### src/rtl/edge_seq_pkg.sv
// Shared types and constants for the edge-processing chain sequencer.
package edge_seq_pkg;
  localparam int NUM_STAGES = 4;

  localparam int SOBEL    = 0;
  localparam int ERODE    = 1;
  localparam int ONE_EDGE = 2;
  localparam int COLOR    = 3;

  localparam int ADDR_W = 19;
  localparam int DATA_W = 3;

  typedef enum logic [2:0] {
    S_IDLE,
    S_RUN,
    S_GAP,
    S_DONE,
    S_ERR
  } seq_state_e;
endpackage

### src/rtl/edge_port_mux.sv
// Edge BRAM ownership mux: forwards the selected stage's port signals when enabled,
// otherwise drives an idle (all-zero, no-write) port.
module edge_port_mux #(
  parameter int N     = 4,
  parameter int IDX_W = 2
) (
  input  logic                             i_en,
  input  logic [IDX_W-1:0]                 i_sel,
  input  logic [N*edge_seq_pkg::ADDR_W-1:0] i_addr,
  input  logic [N*edge_seq_pkg::ADDR_W-1:0] i_addrb,
  input  logic [N*edge_seq_pkg::DATA_W-1:0] i_din,
  input  logic [N-1:0]                     i_we,
  output logic [edge_seq_pkg::ADDR_W-1:0]  o_addr,
  output logic [edge_seq_pkg::ADDR_W-1:0]  o_addrb,
  output logic [edge_seq_pkg::DATA_W-1:0]  o_din,
  output logic                             o_we
);
  import edge_seq_pkg::*;

  always_comb begin
    o_addr  = '0;
    o_addrb = '0;
    o_din   = '0;
    o_we    = 1'b0;
    if (i_en) begin
      o_addr  = i_addr[i_sel*ADDR_W +: ADDR_W];
      o_addrb = i_addrb[i_sel*ADDR_W +: ADDR_W];
      o_din   = i_din[i_sel*DATA_W +: DATA_W];
      o_we    = i_we[i_sel];
    end
  end
endmodule

### src/rtl/edge_stage_sequencer.sv
// Runs the sobel -> pixel_width -> one_edge -> color_contour chain in order, one dead
// cycle between stages, with a per-stage watchdog and abort/restart without reset.
module edge_stage_sequencer #(
  parameter int NUM_STAGES     = edge_seq_pkg::NUM_STAGES,
  parameter int TIMEOUT_CYCLES = 2_000_000,
  parameter int TO_W           = 21,
  localparam int IDX_W         = (NUM_STAGES > 1) ? $clog2(NUM_STAGES) : 1
) (
  input  logic                                      clk,
  input  logic                                      reset,
  input  logic                                      start,
  input  logic                                      abort,
  output logic [NUM_STAGES-1:0]                     stage_start,
  input  logic [NUM_STAGES-1:0]                     stage_done,
  input  logic [NUM_STAGES*edge_seq_pkg::ADDR_W-1:0] st_addr,
  input  logic [NUM_STAGES*edge_seq_pkg::ADDR_W-1:0] st_addrb,
  input  logic [NUM_STAGES*edge_seq_pkg::DATA_W-1:0] st_din,
  input  logic [NUM_STAGES-1:0]                     st_we,
  output logic [edge_seq_pkg::ADDR_W-1:0]           edge_bram_addr,
  output logic [edge_seq_pkg::ADDR_W-1:0]           edge_bram_addrb,
  output logic [edge_seq_pkg::DATA_W-1:0]           edge_bram_din,
  output logic                                      edge_bram_we,
  output logic [IDX_W-1:0]                          active_stage,
  output logic                                      busy,
  output logic                                      done,
  output logic                                      error
);
  import edge_seq_pkg::*;

  localparam logic [NUM_STAGES-1:0] START0 = NUM_STAGES'(1);

  seq_state_e             r_state;
  logic [IDX_W-1:0]       r_idx;
  logic [NUM_STAGES-1:0]  r_stage_start;
  logic                   r_done;
  logic                   r_error;
  logic [TO_W-1:0]        r_wd;

  logic w_done_hit;
  logic w_last;
  logic w_timeout;

  // A done seen while the stage's own start pulse is still out is stale; skip it.
  assign w_done_hit = stage_done[r_idx] && !r_stage_start[r_idx];
  assign w_last     = (r_idx == IDX_W'(NUM_STAGES-1));
  assign w_timeout  = (r_wd == TO_W'(TIMEOUT_CYCLES-1));

  always_ff @(posedge clk or posedge reset) begin
    if (reset) begin
      r_state       <= S_IDLE;
      r_idx         <= '0;
      r_stage_start <= '0;
      r_done        <= 1'b0;
      r_error       <= 1'b0;
      r_wd          <= '0;
    end else begin
      r_stage_start <= '0;
      if (abort) begin
        r_state <= S_IDLE;
        r_idx   <= '0;
        r_done  <= 1'b0;
        r_error <= 1'b0;
        r_wd    <= '0;
      end else begin
        case (r_state)
          S_IDLE, S_DONE, S_ERR: begin
            if (start) begin
              r_state       <= S_RUN;
              r_idx         <= IDX_W'(SOBEL);
              r_stage_start <= START0;
              r_done        <= 1'b0;
              r_error       <= 1'b0;
              r_wd          <= '0;
            end
          end
          S_RUN: begin
            if (w_done_hit) begin
              if (w_last) begin
                r_state <= S_DONE;
                r_done  <= 1'b1;
              end else begin
                r_state <= S_GAP;
              end
            end else if (w_timeout) begin
              r_state <= S_ERR;
              r_error <= 1'b1;
            end else begin
              r_wd <= r_wd + 1'b1;
            end
          end
          S_GAP: begin
            r_state       <= S_RUN;
            r_idx         <= r_idx + 1'b1;
            r_stage_start <= START0 << (r_idx + 1'b1);
            r_wd          <= '0;
          end
          default: r_state <= S_IDLE;
        endcase
      end
    end
  end

  assign stage_start  = r_stage_start;
  assign done         = r_done;
  assign error        = r_error;
  assign active_stage = r_idx;
  assign busy         = (r_state == S_RUN) || (r_state == S_GAP);

  // Driven only from registered state, so an async reset drops we without an edge.
  edge_port_mux #(
    .N     (NUM_STAGES),
    .IDX_W (IDX_W)
  ) u_mux (
    .i_en    (r_state == S_RUN),
    .i_sel   (r_idx),
    .i_addr  (st_addr),
    .i_addrb (st_addrb),
    .i_din   (st_din),
    .i_we    (st_we),
    .o_addr  (edge_bram_addr),
    .o_addrb (edge_bram_addrb),
    .o_din   (edge_bram_din),
    .o_we    (edge_bram_we)
  );
endmodule

### config.mk
export PLATFORM = asap7
export DESIGN_NAME = edge_stage_sequencer
export DESIGN_NICKNAME = d
export VERILOG_FILES = /design/src/rtl/edge_seq_pkg.sv /design/src/rtl/edge_port_mux.sv /design/src/rtl/edge_stage_sequencer.sv
export SDC_FILE = /design/constraint.sdc
export NUM_CORES = 1
export LEC_CHECK = 0
export BUFFER_PORTS_ARGS = -buffer_cell BUFx2_ASAP7_75t_R
export CAP_MARGIN = 30
export CORE_ASPECT_RATIO = 1.1
export CORE_MARGIN = 1.2
export CORE_UTILIZATION = 45
export CORNER = BC
export CTS_CLUSTER_DIAMETER = 40
export DETAILED_ROUTE_END_ITERATION = 7
export PLACE_DENSITY = 0.79
export SYNTH_ARGS = -nofsm -noshare
export SYNTH_HDL_FRONTEND = slang
export SYNTH_HIERARCHICAL = 1
export SYNTH_MINIMUM_KEEP_SIZE = 0
export SYNTH_SLANG_ARGS = --single-unit
### constraint.sdc
# times in ps, capacitances in fF
create_clock -name clk -period 300 [get_ports clk]
set_input_delay 0 -clock clk [delete_from_list [all_inputs] [get_ports clk]]
set_output_delay 0 -clock clk [all_outputs]
set_load 2 [all_outputs]
==> results of run 1 <==
-- state kept, by name, summed over array words and instances (netlist names) --
signal,count
stage_start,4
r_wd,21
r_state,3
active_stage,2
error,1
done,1
-- per-stage QoR --
step | instance area, µm² | util, %
6_report | 73.4 | 62.1
5_1_grt | 73.4 | 62.1
4_1_cts | 73.0 | 61.8
3_5_place_dp | 71.8 | 60.7
3_3_place_gp | 71.8 | 60.7
2_1_floorplan | 55.6 | -
-- power groups by stage --
stage,clock network (mW),logic [mW],registers (mW)
global placement,0,0.534,0.124
global route,0.123,0.563,0.123
detailed placement,0,0.537,0.124
floorplan,0,0.400,0.114
finish,0.116,0.543,0.122
CTS,0.119,0.540,0.122
-- area by class of cell --
| type | count | area [µm²] | share of cell area, % |
|---|---|---|---|
| multi-input combinational | 371 | 36.8 | 50.2 |
| inverter | 38 | 1.72 | 2.34 |
| sequential | 32 | 12.1 | 16.5 |
| clock buffer | 8 | 0.831 | 1.13 |
| tie | 32 | 1.40 | 1.91 |
| tap | 84 | 2.45 | 3.34 |
| timing repair buffer | 242 | 18.1 | 24.6 |
-- worst paths after layout --
path / slack, ps / to / depth (start not counted)
max reg2reg: 49 / r_state[0] / 6
min reg2reg: 44 / r_wd[19] / 1
max in group asynchronous: 232 / active_stage[0] / 5
min in group asynchronous: 6 / r_wd[18] / 4
min: 5 / done / 5
max: 15 / edge_bram_addrb[0] / 6
-- cells by family after synthesis --
kind of cell,share of synthesized area [%]
other,0.0806
and+or+nand+nor,31.7
AOI/OAI and AO/OA,36.1
DFF,22.4
buffers and inverters,9.70
-- per-layer routing --
metal,vias up,track usage (%)
M2,2857,24.2
M5,2,3.62
M3,524,21.7
M6,0,0
M4,123,4.68
M7,-,0
M1,2137,-
-- cells in the final DEF (no fill, tap or decap), drive strengths merged, types with 6 or more instances in the layout --
| master | Yosys | routed |
|---|---|---|
| OAI21 | 7 | 7 |
| TIEHI | 1 | 32 |
| OR3 | 12 | 12 |
| AND2 | 95 | 95 |
| NOR2 | 12 | 12 |
| OA21 | 8 | 8 |
| AO22 | 42 | 42 |
| AND4 | 9 | 9 |
| AO21 | 112 | 112 |
| NAND2 | 18 | 18 |
| INV | 38 | 38 |
| DFFASRHQN | 32 | 32 |
| OR2 | 6 | 6 |
| BUF | 38 | 250 |
| OR4 | 6 | 6 |
| AND3 | 20 | 20 |
-- repair_timing --
| action | in CTS | in global routing |
|---|---|---|
| hold buffers | 6 | 2 |
| setup endpoints to repair | 0 | 0 |
| hold endpoints to repair | 5 | 16 |
-- worst max-delay path, cell delays in order (launching register included) --
cell         delay (ps)
DFFASRHQNx1          59
INVx2                13
BUFx3                41
AND2x2               41
AO21x1               19
AO22x2               20
BUFx2                16
==> results.tsv, run 1 <==
stage	metric	value	unit
cells_and_area	num-fill-cells	643	
cells_and_area	syn2layout_area_growth	35.3	%
sta	slew_headroom	45.4	%
grt	grt_pass1_wl	2580	µm
floorplan	die_area	179	µm²
route	wl_m3	776	µm
sta	setup_tns	0	ps
power_and_ir_drop	p_per_area	10600	nW/µm²
place	hpwl	1390	µm
setup_path	startpoint	active_stage[1]	
clock_tree	ctsResizeCount	0	
clock_tree	cts_num_sinks	32	
yosys	syn_inst	480	
yosys	yosysTopAreaCell	DFFASRHQNx1	
setup_path	crit_required	300	ps
sta	max_freq	3510	MHz
cells_and_area	final_nets	898	
yosys	ys.flop_type	DFFASRHQNx1	
power_and_ir_drop	power_leakage	42.5	nW
floorplan	die_w	12.9	µm
clock_tree	clk_pin_slew_worst_paths	15	ps
clock_tree	clk_latency	41	ps
clock_tree	cts-htree-levels	2	
yosys	ys_async_sr_fraction	100	%
yosys	ys_types	37	
yosys	avgSynthCellArea	0.113	µm²
power_and_ir_drop	total_power	0.781	mW
yosys	synth_area	54.3	µm²
clock_tree	cts_buffers	5	
yosys	ys_seq_area_share	22.4	%
yosys	ys_warn_count	33	
place	place.gp.congestion	0.547	
setup_path	arrival	285	ps
clock_tree	cts_tree	done	
grt	grt_pass1_vias	5050	
sta	period_minus_slack	285	ps
route	first_iter_violations	108	
sta	slew_viol_final	0	
yosys	ys_top_cells_by_count	111 x AO21x1, 95 x AND2x2, 40 x AO22x2, 35 x INVx1, 32 x DFFASRHQNx1	
route	avgViaCountPerCell	6.99	
floorplan	die_h	13.9	µm
setup_path	worstPathMaxFanout	87	
sta	fin_ws	14.8	ps
setup_path	critPathLaunchType	register	
route	wl_per_cell	2.14	µm
place	pre_cts_slack	55.0	ps
grt	grt_use_total	11.1	%
hold_path	worstHoldStart	stage_done[3]	
setup_path	critPathKind	register to output pin	
run	cap_violations	0	
route	drc	0	
cells_and_area	layout-drive-gt1-share	57.7	%
power_and_ir_drop	power.share.switching	42.2	%
place	port_buffers	226	
power_and_ir_drop	p_sw	0.330	mW
yosys	synth.most_common_cell	AO21x1	
hold_path	hp-class	input port to register	
power_and_ir_drop	vdd.ir_drop.worst	3.69	mV
floorplan	ioPinCount	227	
setup_path	timing.rr.start	active_stage[1]	
setup_path	endpoint_kind	output pin	
power_and_ir_drop	p_int	0.451	mW
power_and_ir_drop	power.share.sequential	15.6	%
clock_tree	cts_buffer_depth	2	
sta	finalHoldViolCount	0	
power_and_ir_drop	comb_power_share	69.5	%
grt	overflow	0	
floorplan	rows	42	
route	firstDrtPassIters	4	
power_and_ir_drop	power_frac_clock	14.9	%
route	routed_wl	1730	µm
grt	grt_max_degree	88	
outcome	status	finished, final reports clean	
yosys	ys_ff_latch	32	
route	num_vias	5643	
floorplan	coreArea	118	µm²
place	numPlacedInstances	790	
sta	grt_setup_unrepaired	false	
sta	fin_skew	2.25	ps
route	wl_m2	561	µm
sta	setup_viol	0	
cells_and_area	diodes	0	
route	ant_nets	0	
yosys	netlist.area_leader.share	22.4	%
cells_and_area	instances_no_fill	807	
sta	hold_slack	5.30	ps
floorplan	start_util	45.9	%
clock_tree	clockRootBuffer	BUFx4	
sta	finalCritPeriodShare	95.1	%
yosys	synthTopCellsByArea	DFFASRHQNx1 22%, AO21x1 18%, AND2x2 15%	
route	m4_length	287	µm
clock_tree	cts_setup_buffers	0	
sta	max_slew.worst_pin.slew	175	ps
Power figures use the tool's default switching activity.
==> inputs of run 2 (changes only) <==
- REMOVE_ABC_BUFFERS: default -> 1
==> run 2 against run 1 <==
Against the previous run:
- cell area down 0.28%
- sequential share of layout area about the same
- via count down 0.82%
- wire length up 3.4%
- clock power up 5%
- first-iteration DRC count unchanged
- die area unchanged
==> results.tsv, run 2 (synthesized netlist as in run 1, its figures left out) <==
stage	metric	value	unit	change
outcome	status	finished, final reports clean		
setup_path	crit_family	buffers and inverters		
floorplan	rows	42		unchanged
grt	grtUsagem3	22.0	%	+0.30 points
cells_and_area	syn2layout_area_growth	34.9	%	
clock_tree	cts_buffer_depth	2		unchanged
sta	max_slew.worst_pin.slew	171	ps	-3.66 ps
sta	setup_tns	0	ps	unchanged
sta	slew_headroom	46.5	%	+1.1 points
sta	hold_slack	1.58	ps	-3.72 ps
setup_path	cp_slowest_cell	DFFASRHQNx1		
setup_path	critPathKind	register to output pin		
place	port_buffers	226		unchanged
route	first_iter_violations	108		unchanged
grt	grt_max_degree	88		unchanged
power_and_ir_drop	total_power	0.791	mW	+1.2%
run	cap_violations	0		unchanged
cells_and_area	instances_no_fill	804		-0.37%
setup_path	worstPathMaxFanout	87		unchanged
cells_and_area	diodes	0		unchanged
setup_path	crit_chain	INVx2 > BUFx3 > AND2x2 > AO21x1 > AO22x2 > BUFx2		
clock_tree	cts-htree-levels	2		unchanged
setup_path	ff2ff_path_depth	6		unchanged
clock_tree	clk_latency	41	ps	about the same
setup_path	arrival	287	ps	+2 ps
place	place.gp.congestion	0.565		+3.4%
place	placed_area	71.5	µm²	-0.41%
setup_path	crit_required	300	ps	about the same
cells_and_area	fin_util	61.9	%	-0.17 points
power_and_ir_drop	p_per_area	10800	nW/µm²	+1.5%
sta	finalCritPeriodShare	95.6	%	+0.52 points
route	firstDrtPassIters	4		unchanged
route	ant_nets	0		unchanged
cells_and_area	largest_register_ff_count	21		unchanged
sta	grt_setup_unrepaired	false		
setup_path	endpoint_kind	output pin		
grt	grt_pass1_vias	4895		-3.1%
setup_path	critPathBufInv	3		unchanged
sta	max_freq	3490	MHz	-0.55%
cells_and_area	layout-drive-gt1-share	57.5	%	-0.18 points
route	drc	0		unchanged
grt	overflow	0		unchanged
floorplan	die_h	13.9	µm	unchanged
route	num_vias	5597		-0.82%
cells_and_area	num-fill-cells	662		+3.0%
grt	grtUsagem2	23.9	%	-0.28 points
place	hpwl	1440	µm	+3.3%
power_and_ir_drop	power_leakage	42.2	nW	-0.90%
cells_and_area	final_common_cell	BUFx2		
route	avgViaCountPerCell	6.96		-0.45%
cells_and_area	top_register	r_wd		
floorplan	die_area	179	µm²	unchanged
cells_and_area	design_area	73.2	µm²	-0.28%
clock_tree	cts_buffers	5		unchanged
clock_tree	clockRootBuffer	BUFx4		
sta	finalHoldViolCount	0		unchanged
clock_tree	cts_tree	done		
clock_tree	ctsResizeCount	0		unchanged
route	routed_wl	1790	µm	+3.4%
sta	slew_viol_final	0		unchanged
floorplan	ioPinCount	227		unchanged
grt	grt_use_total	11.3	%	+0.25 points
sta	period_minus_slack	287	ps	+1.56 ps
place	numPlacedInstances	788		-0.25%
setup_path	path_depth	6		unchanged
clock_tree	cts_num_sinks	32		unchanged
floorplan	coreArea	118	µm²	unchanged
sta	fin_skew	2.58	ps	+0.325 ps
setup_path	critPathLaunchType	register		
route	wl_per_cell	2.22	µm	+3.7%
sta	fin_ws	13.3	ps	-1.56 ps
setup_path	cpPeakStageDelay	60	ps	about the same
place	pre_cts_slack	55.8	ps	+0.767 ps
cells_and_area	final_nets	896		-0.22%
clock_tree	clk_pin_slew_worst_paths	15	ps	about the same
grt	grt_pass1_wl	2640	µm	+2.4%
grt	grt.busiest_layer	M2		
sta	setup_viol	0		unchanged
grt	m4_usage	5.42	%	+0.74 points
floorplan	start_util	45.9	%	unchanged
power_and_ir_drop	vdd.ir_drop.worst	4.80	mV	+30%
cells_and_area	layout_common_cells	234 x BUFx2, 111 x AO21x1, 95 x AND2x2		
floorplan	die_w	12.9	µm	unchanged
hold_path	hp-class	input port to asynchronous set/reset pin		
[run 2: path summary, 6_finish.rpt]
path / startpoint / endpoint / slack, ps
setup / recovery: active_stage[1] / edge_bram_addr[10] / 13
hold / removal: reset / r_wd[11] / 2
setup reg to reg: r_state[0] / r_wd[5] / 52
hold reg to reg: r_wd[19] / r_wd[19] / 45
max in group asynchronous: reset / r_wd[3] / 244
min in group clk: stage_done[3] / done / 7
[run 2: final cells by class]
| class | count | area (µm²) | area share, % |
|---|---|---|---|
| multi-input combinational | 371 | 36.8 | 50.3 |
| sequential | 32 | 12.1 | 16.6 |
| inverter | 38 | 1.72 | 2.35 |
| tie | 32 | 1.40 | 1.91 |
| clock buffer | 7 | 0.860 | 1.18 |
| timing repair buffer | 240 | 17.8 | 24.3 |
| tap | 84 | 2.45 | 3.35 |
[run 2: repair_timing]
| item | 4_1_cts | 5_1_grt |
|---|---|---|
| hold buffers | 6 | 2 |
| hold endpoints to repair | 4 | 12 |
| setup buffers | 0 | 0 |
[run 2: metal layers]
| metal | up-vias | wire length [µm] |
|---|---|---|
| M2 | 2853 | 574 |
| M4 | 142 | 277 |
| M3 | 470 | 791 |
| M6 | 0 | 0 |
| M5 | 0 | 145 |
| M7 | - | 0 |
| M1 | 2132 | - |
[run 2: where the power goes]
group,leakage [nW],internal (mW),switching [mW]
clock,0.685,0.0696,0.0520
sequential,3.22,0.107,0.0151
combinational,38.3,0.281,0.265
[run 2: worst min-delay path: stages]
cell and delay, ps:
BUFx2 11, BUFx2 12, BUFx2 12, INVx1 34
